**src/rtl/w_mem_pkg.sv**
```systemverilog
// Constants and state encoding shared by the weight-memory read streamer and the SRAM wrapper.
package w_mem_pkg;

    localparam int DATA_W      = 32;
    localparam int ADDR_W      = 15;
    localparam int ADDR_STRIDE = 4;
    localparam int LEN_W       = 16;
    localparam int FIFO_DEPTH  = 4;
    localparam int CNT_W       = $clog2(FIFO_DEPTH) + 1;

    typedef enum logic [1:0] {
        IDLE  = 2'd0,
        RUN   = 2'd1,
        DRAIN = 2'd2,
        DONE  = 2'd3
    } state_t;

endpackage

```
**src/rtl/w_stream_fifo.sv**
```systemverilog
// Small synchronous capture FIFO; the head reads as zero while empty so outputs idle at zero.
module w_stream_fifo #(
    parameter int WIDTH = 33,
    parameter int DEPTH = 4,
    localparam int PTR_W = $clog2(DEPTH),
    localparam int CNT_W = PTR_W + 1
) (
    input  logic             clk,
    input  logic             reset,
    input  logic             push,
    input  logic [WIDTH-1:0] push_data,
    input  logic             pop,
    output logic [WIDTH-1:0] head,
    output logic [CNT_W-1:0] count,
    output logic             full,
    output logic             empty
);

    logic [WIDTH-1:0] mem [DEPTH];
    logic [PTR_W-1:0] wr_ptr;
    logic [PTR_W-1:0] rd_ptr;
    logic             do_push;
    logic             do_pop;

    assign do_pop  = pop & ~empty;
    // A push into a full FIFO is fine when the head leaves in the same cycle.
    assign do_push = push & (~full | do_pop);

    always_ff @(posedge clk) begin
        if (do_push) begin
            mem[wr_ptr] <= push_data;
        end
    end

    always_ff @(posedge clk or negedge reset) begin
        if (!reset) begin
            wr_ptr <= '0;
            rd_ptr <= '0;
            count  <= '0;
        end else begin
            if (do_push) begin
                wr_ptr <= wr_ptr + PTR_W'(1);
            end
            if (do_pop) begin
                rd_ptr <= rd_ptr + PTR_W'(1);
            end
            case ({do_push, do_pop})
                2'b10:   count <= count + CNT_W'(1);
                2'b01:   count <= count - CNT_W'(1);
                default: count <= count;
            endcase
        end
    end

    assign full  = (count == CNT_W'(DEPTH));
    assign empty = (count == '0);
    assign head  = empty ? '0 : mem[rd_ptr];

endmodule

```
**src/rtl/w_mem_read_streamer.sv**
```systemverilog
// Issues weight-row reads for a (base, length) command and streams the captured rows out
// with valid/ready backpressure, yielding the SRAM port to weight writes.
module w_mem_read_streamer
    import w_mem_pkg::*;
(
    input  logic              clk,
    input  logic              reset,
    input  logic              cmd_valid,
    output logic              cmd_ready,
    input  logic [ADDR_W-1:0] cmd_base_addr,
    input  logic [LEN_W-1:0]  cmd_len,
    input  logic              mem_wr_enable,
    output logic              rd_enable,
    output logic [ADDR_W-1:0] rd_addr,
    input  logic [DATA_W-1:0] rd_data,
    output logic              w_valid,
    input  logic              w_ready,
    output logic [DATA_W-1:0] w_data,
    output logic              w_last,
    output logic              done,
    output logic              busy,
    output logic [1:0]        fsm_state
);

    // Handshakes: cmd and w transfer on a cycle where valid & ready are both high at the
    // rising edge; valid never waits on ready, and w_data/w_last hold while stalled.

    state_t            state;
    state_t            next_state;
    logic [ADDR_W-1:0] addr_q;
    logic [LEN_W-1:0]  remain_q;
    logic              inflight_q;
    logic              inflight_last_q;
    logic              zero_len_q;
    logic              accept;
    logic              issue;
    logic              credit;
    logic              pop_last;
    logic [CNT_W-1:0]  fifo_count;
    logic              fifo_full;
    logic              fifo_empty;
    logic [DATA_W:0]   fifo_head;

    assign accept   = cmd_valid & cmd_ready;
    // Rows in flight already own a FIFO slot, which is what makes overflow impossible.
    assign credit   = ({1'b0, fifo_count} + {{CNT_W{1'b0}}, inflight_q}) < (CNT_W + 1)'(FIFO_DEPTH);
    assign pop_last = w_valid & w_ready & w_last;

    always_ff @(posedge clk or negedge reset) begin
        if (!reset) begin
            state <= IDLE;
        end else begin
            state <= next_state;
        end
    end

    always_comb begin
        next_state = state;
        case (state)
            IDLE: begin
                // A zero-length command passes through DRAIN so done lands two cycles after accept.
                if (accept) begin
                    next_state = (cmd_len != '0) ? RUN : DRAIN;
                end
            end
            RUN: begin
                if (issue && (remain_q == LEN_W'(1))) begin
                    next_state = DRAIN;
                end
            end
            DRAIN: begin
                if (pop_last || zero_len_q) begin
                    next_state = DONE;
                end
            end
            DONE:    next_state = IDLE;
            default: next_state = IDLE;
        endcase
    end

    always_comb begin
        cmd_ready = (state == IDLE);
        busy      = (state != IDLE);
        done      = (state == DONE);
        issue     = (state == RUN) && (remain_q != '0) && !mem_wr_enable && credit;
    end

    always_ff @(posedge clk or negedge reset) begin
        if (!reset) begin
            addr_q          <= '0;
            remain_q        <= '0;
            zero_len_q      <= 1'b0;
            inflight_q      <= 1'b0;
            inflight_last_q <= 1'b0;
        end else begin
            if (accept) begin
                addr_q     <= cmd_base_addr;
                remain_q   <= cmd_len;
                zero_len_q <= (cmd_len == '0);
            end else if (issue) begin
                addr_q   <= addr_q + ADDR_W'(ADDR_STRIDE);
                remain_q <= remain_q - LEN_W'(1);
            end
            inflight_q      <= issue;
            inflight_last_q <= issue && (remain_q == LEN_W'(1));
        end
    end

    w_stream_fifo #(
        .WIDTH (DATA_W + 1),
        .DEPTH (FIFO_DEPTH)
    ) u_fifo (
        .clk       (clk),
        .reset     (reset),
        .push      (inflight_q),
        .push_data ({inflight_last_q, rd_data}),
        .pop       (w_ready),
        .head      (fifo_head),
        .count     (fifo_count),
        .full      (fifo_full),
        .empty     (fifo_empty)
    );

    assign rd_enable = issue;
    assign rd_addr   = addr_q;
    assign w_valid   = ~fifo_empty;
    assign w_data    = fifo_head[DATA_W-1:0];
    assign w_last    = fifo_head[DATA_W];
    assign fsm_state = state;

endmodule

```
**config.mk**
```make
export PLATFORM = asap7
export DESIGN_NAME = w_mem_read_streamer
export DESIGN_NICKNAME = d
export VERILOG_FILES = /design/src/rtl/w_mem_pkg.sv /design/src/rtl/w_stream_fifo.sv /design/src/rtl/w_mem_read_streamer.sv
export SDC_FILE = /design/constraint.sdc
export NUM_CORES = 1
export LEC_CHECK = 0
export ABC_AREA = 1
export BUFFER_PORTS_ARGS = -buffer_cell BUFx2_ASAP7_75t_R
export CELL_PAD_IN_SITES_DETAIL_PLACEMENT = 1
export CELL_PAD_IN_SITES_GLOBAL_PLACEMENT = 1
export CORE_MARGIN = 1
export CORE_UTILIZATION = 45
export CORNER = WC
export CTS_BUF_LIST = BUFx4_ASAP7_75t_R
export CTS_CLUSTER_SIZE = 14
export DETAILED_ROUTE_END_ITERATION = 8
export PLACE_DENSITY_LB_ADDON = 0.1
export SLEW_MARGIN = 20
export SYNTH_ARGS = -nofsm -noshare
export SYNTH_HDL_FRONTEND = slang
export SYNTH_SLANG_ARGS = --single-unit
export TNS_END_PERCENT = 50
```
**constraint.sdc**
```tcl
# times in ps, capacitances in fF
create_clock -name clk -period 575 [get_ports clk]
set_input_delay 143.75 -clock clk [delete_from_list [all_inputs] [get_ports clk]]
set_output_delay 143.75 -clock clk [all_outputs]
set_load 1 [all_outputs]
```
==> reports/results.ini, run 1 <==
[pwr]
leakage_uw=1.50
power_density_mw_per_mm2=11600
vdd_drop_max_mv=3.58

[detailed_routing]
vias=8812
drt-total-wl_um=2700
post_drt_wl_per_cell_um=2.12
wl_m4_um=147
m3_length_um=1330
drt_iter0_markers=183
wl_m2_um=1150
drc_errors=0
vias_per_cell=6.93
antenna_left=0
drt-pass1-iter-count=5

[worst_setup_path]
required_ps=431
path_class=reg2out
rr_startpoint=remain_q[1]
crit_arrival_ps=449
startpoint=u_fifo.rd_ptr[1]
crit_path_end_kind=output pin
startpoint_type=flip-flop
crit_fanout=7
reg2reg_depth=7

[finish]
final_nets=1205
areaGrowthSynthToFinish_pct=16.8
fin_area_um2=148
final_cells=1272
drive_gt1_frac=0.220
fillers=1912
diodes=0
fin_util=0.537

[placement]
place_area_um2=138
dpl.hpwl_um=1780
dp_slack_ps=67.0
portBuffers=122
dp_cells=1212
gp_congestion=0.537

[cts]
clk_latency_ps=118
cts_tree=done
htreeDepth=4
cts.path.max_buffers=2
cts_inserted_buffers=17
cts_root_buffer=BUFx4
clkTransAtPathRegs_ps=52
clock-sinks=175

[sta]
rsz0062_at_grt=yes
slew_headroom=0.348
whs_ps=48.5
post-route-period-util=1.03
setup_violations=34
max_freq_mhz=1690
worstMarginPinSlew_ps=209
drv_slew=0
finClkSkew_ps=11.4
setup_ws_ps=-18.2
hold_viol_final=0
period_minus_slack_ps=593

[synthesis]
yosysWarnings=1
ys.flop_type=DFFHQNx1
async_flop_share=0.246
synth_cell_types=30
synthTopCellsByArea=DFFHQNx1 30%, AO21x1 19%, DFFASRHQNx1 13%, NOR2x1 12%, AOI21x1 4.5%
ys_ff_latch=175
synth_most_common_cell=AO21x1
synthesis.area_um2=127
netlist_instances=963
netlist.area_leader.share=0.304
synth_seq_area_share=0.432
avgSynthCellArea_um2=0.132
synth_common_cells=280 x AO21x1, 173 x NOR2x1, 132 x DFFHQNx1, 52 x NAND2x1, 49 x AOI21x1
yosysTopAreaCell=DFFHQNx1

[worst_hold_path]
hold_class=in2async

[outcome]
violations=setup timing
status=finished, violations left

[die]
initial_core_util=0.460
num_rows=61
die_h_um=18.8
core_um2=276
die_area_um2=353
pin_count=123
die_w_um=18.8

[global_route]
grt_max_degree=68
grt_pass1_wl_um=4300
grt_overflow_total=0
grt.total_usage=0.0948
grt_pass1_vias=8643

[job]
drv_cap=0

flip-flops by register name (all words and copies together) (netlist names):
signal,flops
fsm_state,2
inflight_last_q,1
inflight_q,1
rd_addr,15
remain_q,16
u_fifo.count,3
u_fifo.mem,132
u_fifo.rd_ptr,2
u_fifo.wr_ptr,2
zero_len_q,1
per-stage QoR:
stage,TNS [ps],total power [µW]
floorplan,0,1300
global route,-1223,1780
finish,-492,1710
CTS,-490,1720
detailed placement,0,1470
global placement,0,1460
cells by family after synthesis:
| family | after synthesis | synth area share |
|---|---|---|
| other cells | 1 | 0.000345 |
| flops | 175 | 0.432 |
| compound gates | 374 | 0.283 |
| simple gates | 284 | 0.204 |
| xor+xnor | 17 | 0.0215 |
| buf+inv | 112 | 0.0583 |
area by class of cell:
class                           count  area, µm²  share of cell area
Multi-Input combinational cell    675       64.8               0.437
Sequential cell                   175       54.8               0.370
Timing Repair Buffer              175       15.4               0.104
Clock inverter                     15       3.62              0.0244
Tap cell                          122       3.56              0.0240
Inverter                           50       2.30              0.0156
Tie cell                           43       1.88              0.0127
Clock buffer                       17       1.74              0.0117
path summary, 6_finish.rpt:
kind / endpoint / slack [ps]
max: w_data[12] / -18
min: remain_q[0] / 49
max reg2reg: remain_q[7] / 95
min reg2reg: remain_q[10] / 85
max in group asynchronous: remain_q[12] / 382
min in group clk: rd_addr[7] / 49
report_power, final:
part	leakage [µW]	switching, µW	internal (µW)
registers	0.521	105	532
clock network	0.0634	124	60.6
logic	0.911	406	483
total	1.50	635	1080
critical path, cell delays in order, from the launching register on:
cell,delay [ps]
DFFASRHQNx1,114
INVx3,27
BUFx6f,37
BUFx6f,32
AO21x1,32
AO21x1,39
AOI21x1,19
BUFx3,32
timing repair:
item,CTS,global route
setup buffers,22,1
gates cloned,4,1
resized for setup,72,2
setup endpoints to repair,36,35
hold buffers,0,0
pin swaps,4,4
cell usage in the layout (no fill, tap or decap), types with 5 or more instances in the layout:
master,synthesis,routed
DFFASRHQNx1,43,43
AOI211x1,6,6
TIEHIx1,1,43
NOR2x1,173,172
OR4x1,5,5
INVx1,47,45
BUFx4,0,19
AOI21x1,49,49
BUFx6f,6,10
AND3x1,21,21
BUFx3,14,42
NAND2x1,52,51
DFFHQNx1,132,132
XOR2x2,15,15
AND2x2,12,10
BUFx12f,0,6
BUFx2,42,112
OAI21x1,31,31
NAND3x1,9,9
AO21x1,280,280
per-layer routing:
metal,global-route usage,up-vias,part of all wire
M7,0,-,0
M6,0,0,0
M1,-,3525,-
M4,0.0237,94,0.054
M2,0.220,4881,0.43
M3,0.196,312,0.49
M5,0.0229,0,0.027
Note: power is estimated with default switching activity, not from simulation.
==> inputs of run 2 (changes only) <==
--- a/config.mk
+++ b/config.mk
@@ -6,7 +6,6 @@
 export NUM_CORES = 1
 export LEC_CHECK = 0
 export ABC_AREA = 1
-export BUFFER_PORTS_ARGS = -buffer_cell BUFx2_ASAP7_75t_R
 export CELL_PAD_IN_SITES_DETAIL_PLACEMENT = 1
 export CELL_PAD_IN_SITES_GLOBAL_PLACEMENT = 1
 export CORE_MARGIN = 1
@@ -15,6 +14,7 @@
 export CTS_BUF_LIST = BUFx4_ASAP7_75t_R
 export CTS_CLUSTER_SIZE = 14
 export DETAILED_ROUTE_END_ITERATION = 8
+export DONT_BUFFER_PORTS = 1
 export PLACE_DENSITY_LB_ADDON = 0.1
 export SLEW_MARGIN = 20
 export SYNTH_ARGS = -nofsm -noshare
==> reports/results.ini, run 2 (synthesis results as in run 1) <==
[outcome]
status=finished clean

[pwr]
vdd_drop_max_mv=3.12
pwr-share-comb=0.498
finalPower_uw=1590
seq_power_share=0.399
leakage_uw=1.37
power_density_mw_per_mm2=11500
switching_share=0.377
p_int_uw=989
power.share.clock=0.102
switchingPower_uw=600

[sta]
setup_ws_ps=13.3
slew_headroom=0.420
rsz0062_at_grt=yes
period_minus_slack_ps=562
hold_viol_final=0
setup_tns_ps=0
drv_slew=0
max_freq_mhz=1780
finClkSkew_ps=12.0
post-route-period-util=0.977
worstMarginPinSlew_ps=186
setup_violations=0

[worst_setup_path]
crit_arrival_ps=418
critical-path-slowest-cell=DFFASRHQNx1
required_ps=431
path_cells=NAND2x1 > NOR2x1 > NAND2x2 > INVx2 > AOI21x1
path_class=reg2out
critPathMaxStageDelay_ps=119
startpoint_type=flip-flop
crit_fanout=8
crit_path_end_kind=output pin

[finish]
areaGrowthSynthToFinish_pct=9.59
largest_register=u_fifo.mem
layout_commonest_cell=AO21x1
final_cell_mix=280 x AO21x1, 170 x NOR2x1, 132 x DFFHQNx1, 50 x NAND2x1, 49 x AOI21x1
largest_reg_flops=132
diodes=0
fin_area_um2=139
fillers=1881
final_nets=1104
final_cells=1170
ff_latch_area_um2=54.8
drive_gt1_frac=0.149
multi_input_area_um2=64.9

[placement]
portBuffers=0
place_area_um2=129
dp_slack_ps=64.3
gp_congestion=0.535
dp_cells=1087
dpl.hpwl_um=1750

[cts]
cts_tree=done
cts_inserted_buffers=17
clk_latency_ps=116
htreeDepth=4
cts.path.max_buffers=2
clock-sinks=175
cts_root_buffer=BUFx4
clkTransAtPathRegs_ps=50

[detailed_routing]
vias_per_cell=7.18
m3_length_um=1250
drt-pass1-iter-count=4
drc_errors=0
antenna_left=0
wl_m2_um=1140
drt_iter0_markers=201
drt-total-wl_um=2700
wl_m4_um=209
post_drt_wl_per_cell_um=2.31
vias=8404

[die]
num_rows=61
die_h_um=18.8
die_w_um=18.8
die_area_um2=353
initial_core_util=0.460
core_um2=276
pin_count=123

[global_route]
grt.total_usage=0.0923
grt_pass1_wl_um=4110
grt_pass1_vias=8161
grt_overflow_total=0
grt_max_degree=51

[worst_hold_path]
hold_class=in2reg

[job]
drv_cap=0

## run 2: path summary, 6_finish.rpt
check / start / end / slack, ps / cells past startpoint
setup / recovery: remain_q[14] / rd_enable / 13 / 5
hold / removal: cmd_len[2] / remain_q[2] / 22 / 2
setup reg to reg: remain_q[0] / fsm_state[1] / 81 / 9
hold reg to reg: rd_addr[7] / rd_addr[7] / 101 / 1
max in group asynchronous: reset / fsm_state[1] / 500 / 1
min in group asynchronous: reset / remain_q[0] / 23 / 1
## run 2: what timing repair did
item | CTS | global route
endpoints found under the hold margin | 43 | 0
hold buffers | 1 | 0
setup endpoints to repair | 34 | 34
pin swaps | 3 | 14
cloned | 1 | 3
setup buffers | 19 | 28
## run 2: routing by layer
layer  share of wire  vias up  global-route usage
M1                 -     3322                   -
M2              0.42     4609               0.211
M3              0.46      370               0.184
M4             0.077      103              0.0305
M5             0.040        0              0.0271
M6                 0        0                   0
M7                 0        -                   0
## run 2: final cells by class
cell class,count,share of cell area
tie,43,0.0135
sequential,175,0.394
timing repair buffer,73,0.0503
tap,122,0.0256
multi-input combinational,675,0.467
timing repair inverter,1,0.000630
clock buffer,18,0.0132
clock inverter,13,0.0182
inverter,50,0.0171
## run 2: per-stage QoR
stage / hold WS (ps) / util
final: 22.4 / 0.504
after global placement: 88.3 / 0.468
after global routing: 13.4 / 0.504
after floorplan: 81.7 / -
after detailed placement: 88.5 / 0.468
after CTS: 18.9 / 0.492
## run 2: worst max-delay path, delay by kind of cell (launching register included)
kind / cells / cell delay (ps)
buffers and inverters: 1 / 14
AND/OR/NAND/NOR: 3 / 97
flip-flops: 1 / 119
AO/OA/AOI/OAI: 1 / 74
## run 2: power groups by stage
stage | registers [µW] | logic, µW | clock network, µW
floorplan | 645 | 658 | 0
detailed placement | 655 | 727 | 0
global placement | 655 | 722 | 0
finish | 635 | 793 | 163
global route | 645 | 841 | 174
CTS | 636 | 761 | 167
